==> config.mk <==
export PLATFORM = asap7
export DESIGN_NAME = stream_sync_fifo_read
export DESIGN_NICKNAME = d
export VERILOG_FILES = /design/src/rtl/stream_sync_fifo_read.sv
export SDC_FILE = /design/constraint.sdc
export NUM_CORES = 1
export LEC_CHECK = 0
export BUFFER_PORTS_ARGS = -buffer_cell BUFx2_ASAP7_75t_R
export CORE_UTILIZATION = 43
export CORNER = BC
export CTS_CLUSTER_SIZE = 10
export DETAILED_ROUTE_END_ITERATION = 16
export PLACE_DENSITY_LB_ADDON = 0.2
export SETUP_SLACK_MARGIN = 40.0
export SYNTH_ARGS = -nofsm -noshare
export SYNTH_HDL_FRONTEND = slang
export SYNTH_SLANG_ARGS = --single-unit
export TNS_END_PERCENT = 5
==> constraint.sdc <==
# times in ps, capacitances in fF
create_clock -name r_clk -period 830 [get_ports r_clk]
set_input_delay 166 -clock r_clk [delete_from_list [all_inputs] [get_ports r_clk]]
set_output_delay 166 -clock r_clk [all_outputs]
set_load 5 [all_outputs]
==> src/rtl/stream_sync_fifo_read.sv <==
// -----------------------------------------------------------------------------
// stream_sync_fifo_read
//
// Read-side controller of a single-clock stream FIFO. It owns the read
// pointer, drives the read port of a dual-port RAM with one cycle of read
// latency, and reports exact occupancy together with a sticky error flag.
//
// Depth may be any value from 2 to 2^ADDRWIDTH. Pointers are binary with an
// extra MSB that toggles every time the address wraps from FIFODEPTH-1 to 0,
// which keeps full and empty distinguishable for non-power-of-two depths.
//
// FWFTEN=1 prefetches the head entry so that it falls through to the RAM
// output without a pop. FWFTEN=0 fetches data only in response to r_en.
//
// Optional feature: define STREAM_SYNC_FIFO_READ_AEMPTY_EN to add the r_aethr
// input and the registered r_aempty output. When the macro is undefined both
// ports and all almost-empty logic are absent.
// -----------------------------------------------------------------------------
module stream_sync_fifo_read #(
    parameter int FWFTEN    = 1,
    parameter int ADDRWIDTH = 6,
    parameter int FIFODEPTH = 44
) (
    input  logic                 r_clk,
    input  logic                 r_rst,
    input  logic                 r_en,
    input  logic [ADDRWIDTH:0]   w_ptr,
`ifdef STREAM_SYNC_FIFO_READ_AEMPTY_EN
    input  logic [ADDRWIDTH:0]   r_aethr,
    output logic                 r_aempty,
`endif
    output logic                 mem_ren,
    output logic [ADDRWIDTH-1:0] rbin,
    output logic [ADDRWIDTH:0]   rptr,
    output logic                 r_valid,
    output logic [ADDRWIDTH:0]   r_counter,
    output logic                 r_error
);

    // Depth and last valid address, sized to the pointer and address fields.
    localparam logic [ADDRWIDTH:0]   DEPTH     = FIFODEPTH[ADDRWIDTH:0];
    localparam logic [ADDRWIDTH-1:0] LAST_ADDR = ADDRWIDTH'(FIFODEPTH - 1);
    localparam logic                 FWFT_ON   = (FWFTEN != 0);

    // Pointer layout: MSB is the wrap toggle, the rest is the RAM address.
    typedef struct packed {
        logic                 wrap;
        logic [ADDRWIDTH-1:0] addr;
    } ptr_t;

    // Advance a pointer by one entry, wrapping at FIFODEPTH-1 rather than at
    // the natural binary boundary so that odd depths wrap without a gap.
    function automatic ptr_t ptr_advance(input ptr_t p);
        ptr_t w_n;
        if (p.addr == LAST_ADDR) begin
            w_n.wrap = ~p.wrap;
            w_n.addr = '0;
        end else begin
            w_n.wrap = p.wrap;
            w_n.addr = p.addr + 1'b1;
        end
        return w_n;
    endfunction

    // Entries between read and write pointer. On the same lap this is the
    // plain address difference; a write pointer one lap ahead adds the depth.
    // A write address behind the read address on the same lap underflows to a
    // large value, which the overflow check below reports as an error.
    function automatic logic [ADDRWIDTH:0] occupancy(input ptr_t wp, input ptr_t rp);
        logic [ADDRWIDTH:0] w_wa;
        logic [ADDRWIDTH:0] w_ra;
        w_wa = {1'b0, wp.addr};
        w_ra = {1'b0, rp.addr};
        if (wp.wrap == rp.wrap) begin
            return w_wa - w_ra;
        end else begin
            return DEPTH - w_ra + w_wa;
        end
    endfunction

    ptr_t               r_rptr;
    ptr_t               w_wptr;
    ptr_t               w_rptr_next;
    logic               w_zero;
    logic               w_fwft;
    logic               w_inc;
    logic [ADDRWIDTH:0] w_occ;
    logic               w_occ_over;
    logic               w_waddr_bad;

    assign w_wptr = ptr_t'(w_ptr);

    // Pop/prefetch decision and the pointer/occupancy it leads to.
    // NOTE: every signal in this block gets a value on every path, so no latch is inferred.
    always_comb begin
        w_zero      = (r_counter == '0);
        w_fwft      = FWFT_ON & ~r_valid & ~w_zero;
        w_inc       = (r_en & ~w_zero) | w_fwft;
        w_rptr_next = r_rptr;
        if (w_inc) begin
            w_rptr_next = ptr_advance(r_rptr);
        end
        w_occ       = occupancy(w_wptr, w_rptr_next);
        w_occ_over  = (w_occ > DEPTH);
        w_waddr_bad = ({1'b0, w_wptr.addr} >= DEPTH);
    end

    assign mem_ren = w_inc;
    assign rptr    = r_rptr;
    assign rbin    = r_rptr.addr;

    // Read pointer, occupancy, valid and sticky error registers.
    // NOTE: state registers use non-blocking assignments so every flop samples pre-edge values.
    always_ff @(posedge r_clk) begin
        if (r_rst) begin
            r_rptr    <= '0;
            r_counter <= '0;
            r_valid   <= 1'b0;
            r_error   <= 1'b0;
        end else begin
            r_rptr    <= w_rptr_next;
            r_counter <= w_occ;
            // Valid follows the RAM read: a fetch makes it 1, a pop on an
            // empty FIFO clears it, otherwise it holds.
            if (r_en | w_fwft) begin
                r_valid <= ~w_zero;
            end
            r_error   <= r_error | w_occ_over | w_waddr_bad;
        end
    end

`ifdef STREAM_SYNC_FIFO_READ_AEMPTY_EN
    // Almost-empty flag, registered in step with r_counter.
    always_ff @(posedge r_clk) begin
        if (r_rst) begin
            r_aempty <= 1'b1;
        end else begin
            r_aempty <= (w_occ <= r_aethr);
        end
    end
`endif

endmodule

Yosys cells after proc, flatten, opt, wreduce, memory -nomap -nowiden:

Index checks and enable logic that the tools add are counted.

* $add $sub $neg: 4
* eq/ne operators: 2
* reduce and logical (&&, ||, !) cells: 1
* $lt $le $gt $ge: 2
* bitwise operators: 9
* multiplexer cells: 3

Operators with widths (number)
* 2-to-1 mux 7 bit: 3
* adder 7 x 6 -> 7 bit: 1
* greater-than comparator 7 x 6 -> 1 bit, second input constant: 1
* logical NOT 7 bit: 1
* subtractor 6 x 6 -> 7 bit: 1
* subtractor 6 x 6 -> 7 bit, first input constant: 1
* adder 6 x 1 -> 6 bit, second input constant: 1
* equality test 6 bit, second input constant: 1
* greater-or-equal comparator 6 bit, second input constant: 1
* OR 1 bit: 4
* inverter 1 bit: 3
* AND 1 bit: 2
* equality test 1 bit: 1

* output and inout port bits: 23
* bits in registers: 16
* bits of input ports: 10
* logic and storage cells: 26

Depth between registers and ports, before layout:

Gate-level depths: netlist (run 1).

* depth after elaboration: 11
* gate-level depth with buffers: 17
* gate-level depth less buffers: 15

Least setup slack after synthesis (run 1):

OpenSTA, ideal clock, no wires.

* kind: input -> register
* start: input r_en
* end: register r_error
* data arrival time: 496.8 ps
* stages on the path: 17
* data required time: 814.9 ps
* buffers on the path: 2
* setup slack: 318.0 ps
* library setup time: 15.1 ps
* cell sequence: INVx1 AO221x2 BUFx6f NAND2x1 AND2x2 INVx1 FAx1 INVx1 OA31x2 MAJx2 AO32x1 AND5x1 AO21x2 XNOR2x1 AO32x1 BUFx6f AO31x2

RTL lines
* start: declaration: RTL line 26 `input logic r_en,`
* end signal: assignment: RTL line 128 `r_error <= r_error | w_occ_over | w_waddr_bad;`
* end: declaration: RTL line 37 `output logic r_error`

==> key figures, run 1 <==
Drt
  – Vias post-DR: 1,742
  – Residual DRC count: 0
  – Remaining antenna violation count: 0
  – Wire length per cell: 1.65 um
  – First-pass DRT Iterations: 3
  – Total wire length: 436 um
  – Via density: 6.57
  – Initial drt markers: 55

Global route
  – Largest net degree at the start of global routing: 15
  – GRT overflow: 0
  – GRT Overall Usage: 0.0624
  – Global-route wire length before repair: 712 um
  – Vias in the first global route: 1,569

STA
  – Final hold viol count: 0
  – Final setup viols: 0
  – Final slew viol count: 0
  – Fin crit period: 496 ps
  – Max Fclk: 2010 MHz
  – Slew HR: 0.776
  – RSZ-0062 raised after global routing: false
  – TNS Setup: 0 ps
  – Clock skew: 2.48 ps
  – Slew @ Worst Pin: 71.8 ps
  – Share of the clock period used by the worst path: 0.598

Placed design
  – Post-Place Cells: 261
  – Final HPWL DP: 356 um
  – IO buf count: 32
  – Area post-placement: 25.9 um^2
  – Final GP Congestion: 0.508

Setup path
  – Startpoint types: input port
  – CP delay by family, top: compound AO/OA/AOI/OAI gates
  – Slowest cell on crit path: FAx1
  – Crit path buffers/inverters: 4
  – Crit Path Class: input port to register
  – Worst R2R Path Depth: 15
  – Crit. path cell count: 16
  – Crit. End Element: register
  – WP data required: 856 ps
  – CP dominant cell by count: INVx1
  – Largest stage delay on the critical path: 47 ps
  – CP cell instances: BUFx2, INVx1, AO221x2, NAND2x1, AND2x2, INVx1, FAx1, INVx1, OA31x2, MAJx2, AO32x1, AND5x1, AO21x2, XNOR2x1, AO32x1, AO31x2
  – Worst EP arrival: 523 ps
  – Peak fanout along the critical path: 14

Floorplan
  – Rows: 26
  – Die ar.: 87.6 um^2
  – DIE WIDTH: 9.36 um
  – Die H: 9.36 um
  – Initial Util: 0.455
  – Core Box Area: 51.2 um^2
  – IO Count: 33

Synth
  – Flops & latches, synth: 16
  – Most numerous cell in the Yosys netlist: INVx1
  – Synthesized Nets: 205
  – Area leader, netlist: DFFHQNx1
  – Synth unique cells: 43
  – Yosys top cell area share: 0.200
  – Syn_area_per_cell: 0.121 um^2
  – Synthesized netlist cell count: 192
  – Async S/R FF share, synth: 0
  – Top cells by count, synth: 25 x INVx1, 16 x DFFHQNx1, 13 x AND2x2
  – Sequential area share after synthesis: 0.200
  – Synth top area cells: DFFHQNx1 20%, XNOR2x2 6.9%, AND2x2 4.9%, INVx1 4.7%, NOR2x1 3.8%
  – Main flop type after synthesis: DFFHQNx1
  – Post-synthesis cell area: 23.3 um^2
  – Ys Warns: 1

Clocking
  – Post-CTS sizing: 0
  – Worst-path clk slew: 24 ps
  – Clock Latency Late Sink: 33 ps
  – Clock Path Buffers: 2
  – H-tree depth: 1
  – Hold-fix buffers, CTS: 0
  – Root Buffer: BUFx2
  – Clk sinks: 16
  – Post-CTS setup buffers: 0
  – CTS tree: built
  – CTS buffer count: 3

Cells and area
  – Final instance area: 26.2 um^2
  – NumNets Final: 227
  – Final std cells w/o fill: 265
  – P&R area growth vs syn: 12.5%
  – Share of layout cells above drive strength 1: 0.484
  – Diode count: 0
  – Register area: 4.67 um^2
  – Fillers: 283
  – Area of the multi-input gates: 16.2 um^2

Job
  – Max_cap viols: 0

Min path
  – Min-Delay Path Class: register to register
  – Hold depth: 2

Power
  – Worst vdd ir: 0.00113 V
  – P_leak: 16.7 nW
  – Pwr/cell area: 5860 mW/mm^2

Outcome
  – Outcome: completed
state kept, by name, summed over array words and instances (netlist names):
register and flops:
r_valid 1, r_error 1, r_counter 7, rptr 1, rbin 6
worst paths after layout:
kind	startpoint	to	slack, ps
max reg2reg	rbin[1]	r_error	404
min reg2reg	rbin[5]	rbin[5]	68
min	rbin[5]	rbin[5]	68
max	r_en	r_error	334
where the power goes:
| part | switching [mW] | leakage [nW] | internal (mW) |
|---|---|---|---|
| Clock | 0.0104 | 0.217 | 0.00781 |
| Combinational | 0.0492 | 13.9 | 0.0441 |
| Sequential | 0.00461 | 2.57 | 0.0373 |
worst min-delay path, delay by kind of cell, from the launching register on:
kind / cells / cell delay [ps]
compound gates: 1 / 24
flops: 1 / 49
simple gates: 1 / 8
logic make-up (layout without fill, tap and decap cells):
group / after synthesis / in the layout / synth area share
XOR/XNOR: 15 / 15 / 0.105
AND/OR/NAND/NOR: 68 / 68 / 0.275
AO/OA/AOI/OAI: 45 / 45 / 0.267
buffers and inverters: 41 / 62 / 0.105
adder cells (fa/ha/maj): 7 / 7 / 0.0488
flip-flops: 16 / 16 / 0.200
through the flow:
step | power, mW | setup WS, ps | hold slack [ps] | utilization
global route | 0.159 | 324 | 68.8 | 0.512
global placement | 0.137 | 298 | 66.1 | 0.505
CTS | 0.154 | 336 | 66.8 | 0.512
detailed placement | 0.137 | 295 | 65.1 | 0.505
floorplan | 0.125 | 318 | 62.0 | -
finish | 0.153 | 334 | 67.8 | 0.512
layout make-up:
class	instances	area share
Timing Repair Buffer	32	0.0890
Clock buffer	4	0.0128
Multi-Input combinational cell	135	0.618
Inverter	26	0.0440
Tap cell	52	0.0579
Sequential cell	16	0.178
per-layer routing:
| metal | global-route usage | vias up | share of wire | routed length (um) |
|---|---|---|---|---|
| M1 | - | 691 | - | - |
| M2 | 0.143 | 935 | 0.39 | 171 |
| M3 | 0.125 | 89 | 0.49 | 214 |
| M4 | 0.0155 | 27 | 0.076 | 33 |
| M5 | 0.0191 | 0 | 0.037 | 16 |
| M6 | 0 | 0 | 0 | 0 |
| M7 | 0 | - | 0 | 0 |
placed cells by master (no fill, tap or decap), types with 5 or more instances in the layout:
cell type	count
AND2x2	13
AND3x1	7
AO21x1	8
BUFx2	35
DFFHQNx1	16
INVx1	25
NAND2x1	9
NOR2x1	10
OA211x2	5
OA21x2	7
OR2x2	7
OR3x1	6
XNOR2x2	10
Note: power is estimated with default switching activity, not from simulation.
==> run 2: changes to the inputs <==
clock period = 520 ps   (was 830 ps; I/O delays follow)
==> key figures, run 2 (synthesis gave the netlist of run 1 again) <==
Outcome
  – Outcome: completed

Drt
  – Remaining antenna violation count: 0
  – First-pass DRT Iterations: 3
  – Wire length per cell: 1.70 um
  – Initial drt markers: 46
  – Total wire length: 452 um
  – Residual DRC count: 0
  – Vias post-DR: 1,737
  – Via density: 6.53

Clocking
  – Hold-fix buffers, CTS: 0
  – Clock Path Buffers: 2
  – CTS buffer count: 3
  – Post-CTS sizing: 0
  – Root Buffer: BUFx2
  – CTS tree: built
  – H-tree depth: 1
  – Worst-path clk slew: 22 ps
  – Clk sinks: 16
  – Clock Latency Late Sink: 34 ps
  – Post-CTS setup buffers: 0

STA
  – TNS Setup: 0 ps
  – Worst setup margin: 96.9 ps
  – Final slew viol count: 0
  – Max Fclk: 2360 MHz
  – Slew @ Worst Pin: 70.5 ps
  – RSZ-0062 raised after global routing: false
  – Fin crit period: 423 ps
  – Share of the clock period used by the worst path: 0.814
  – Clock skew: 3.18 ps
  – Slew HR: 0.780
  – Final setup viols: 0
  – Final hold viol count: 0

Global route
  – GR Layer Usage M4: 0.0159
  – GRT busiest layer: M2
  – Largest net degree at the start of global routing: 14
  – Vias in the first global route: 1,576
  – GRT overflow: 0
  – M2 GRT Util: 0.144
  – Global Route M3 Usage: 0.125
  – Global-route wire length before repair: 719 um
  – GRT Overall Usage: 0.0641

Cells and area
  – NumNets Final: 228
  – Fillers: 304
  – Max FFs per register: 7
  – Commonest non-fill, non-tap cell in the layout: BUFx2
  – Diode count: 0
  – P&R area growth vs syn: 12.8%
  – Final instance area: 26.3 um^2
  – Most frequent cells in the layout: 35 x BUFx2, 25 x INVx1, 16 x DFFHQNx1
  – Largest Register: r_counter
  – Share of layout cells above drive strength 1: 0.486

Setup path
  – Slowest cell on crit path: FAx1
  – Largest stage delay on the critical path: 47 ps
  – Crit Path Class: input port to register
  – FF-to-FF Start: r_counter[4]
  – Worst EP arrival: 451 ps
  – WP data required: 547 ps
  – Crit. End Element: register
  – Startpoint types: input port
  – CP cell instances: BUFx2, NOR2x1, AOI211x1, NAND2x1, AND2x2, INVx1, FAx1, INVx1, OA31x2, MAJx2, AO32x1, AND5x1, AO21x2, XNOR2x1, AO32x1, AO31x2
  – CP Launch Point: r_en
  – Peak fanout along the critical path: 6

Job
  – Max_cap viols: 0

Placed design
  – Final HPWL DP: 370 um
  – IO buf count: 32
  – Pre-CTS WS: 55.0 ps
  – Final GP Congestion: 0.517
  – Area post-placement: 26.0 um^2

Min path
  – Min-Delay Path Class: register to register
  – Worst hold path startpoint: r_valid

Floorplan
  – Die ar.: 87.6 um^2
  – DIE WIDTH: 9.36 um
  – IO Count: 33
  – Die H: 9.36 um
  – Rows: 26
  – Core Box Area: 51.2 um^2
  – Initial Util: 0.455

Power
  – Pwr/cell area: 9350 mW/mm^2
  – Power consumption: 0.246 mW
  – P_leak: 16.9 nW
  – Worst vdd ir: 0.00173 V
-- run 2: cell count changes in the layout (fill, tap and decap cells not counted), sizes merged --
cell and delta:
BUF +1
-- run 2: worst max-delay path: cells and delay by family --
kind            cells  cell delay (ps)
xor+xnor            1               16
simple gates        4              103
fa+ha+maj           2               65
compound gates      6              122
buf+inv             3               37
-- run 2: report_power, final --
group,internal (mW),switching [mW]
combinational,0.0707,0.0788
clock,0.0125,0.0169
sequential,0.0596,0.00722
total,0.143,0.103
-- run 2: layer usage --
| metal | wire length (um) | share of wire |
|---|---|---|
| M4 | 33 | 0.073 |
| M2 | 177 | 0.39 |
| M3 | 217 | 0.48 |
| M7 | 0 | 0 |
| M6 | 0 | 0 |
| M5 | 23 | 0.051 |
-- run 2: final cells by class --
cell class | instances | area (um^2) | share of cell area
Inverter | 26 | 1.15 | 0.0438
Multi-Input combinational cell | 135 | 16.2 | 0.616
Clock buffer | 4 | 0.335 | 0.0128
Sequential cell | 16 | 4.67 | 0.177
Tap cell | 52 | 1.52 | 0.0577
Timing Repair Buffer | 33 | 2.42 | 0.0921
-- run 2: through the flow --
step | hold WS [ps] | utilization | cells
after CTS | 66.5 | 0.514 | 266
after detailed placement | 65.0 | 0.507 | 262
after floorplan | 62.0 | - | 192
after global placement | 64.8 | 0.507 | 262
after global routing | 69.4 | 0.514 | 266
final | 66.2 | 0.514 | 266
-- run 2: worst paths after layout --
kind              to  slack [ps]  cells past startpoint
max          r_error          97                     16
max reg2reg  r_error         110                     15
min reg2reg  r_valid          66                      2
min          r_valid          66                      2
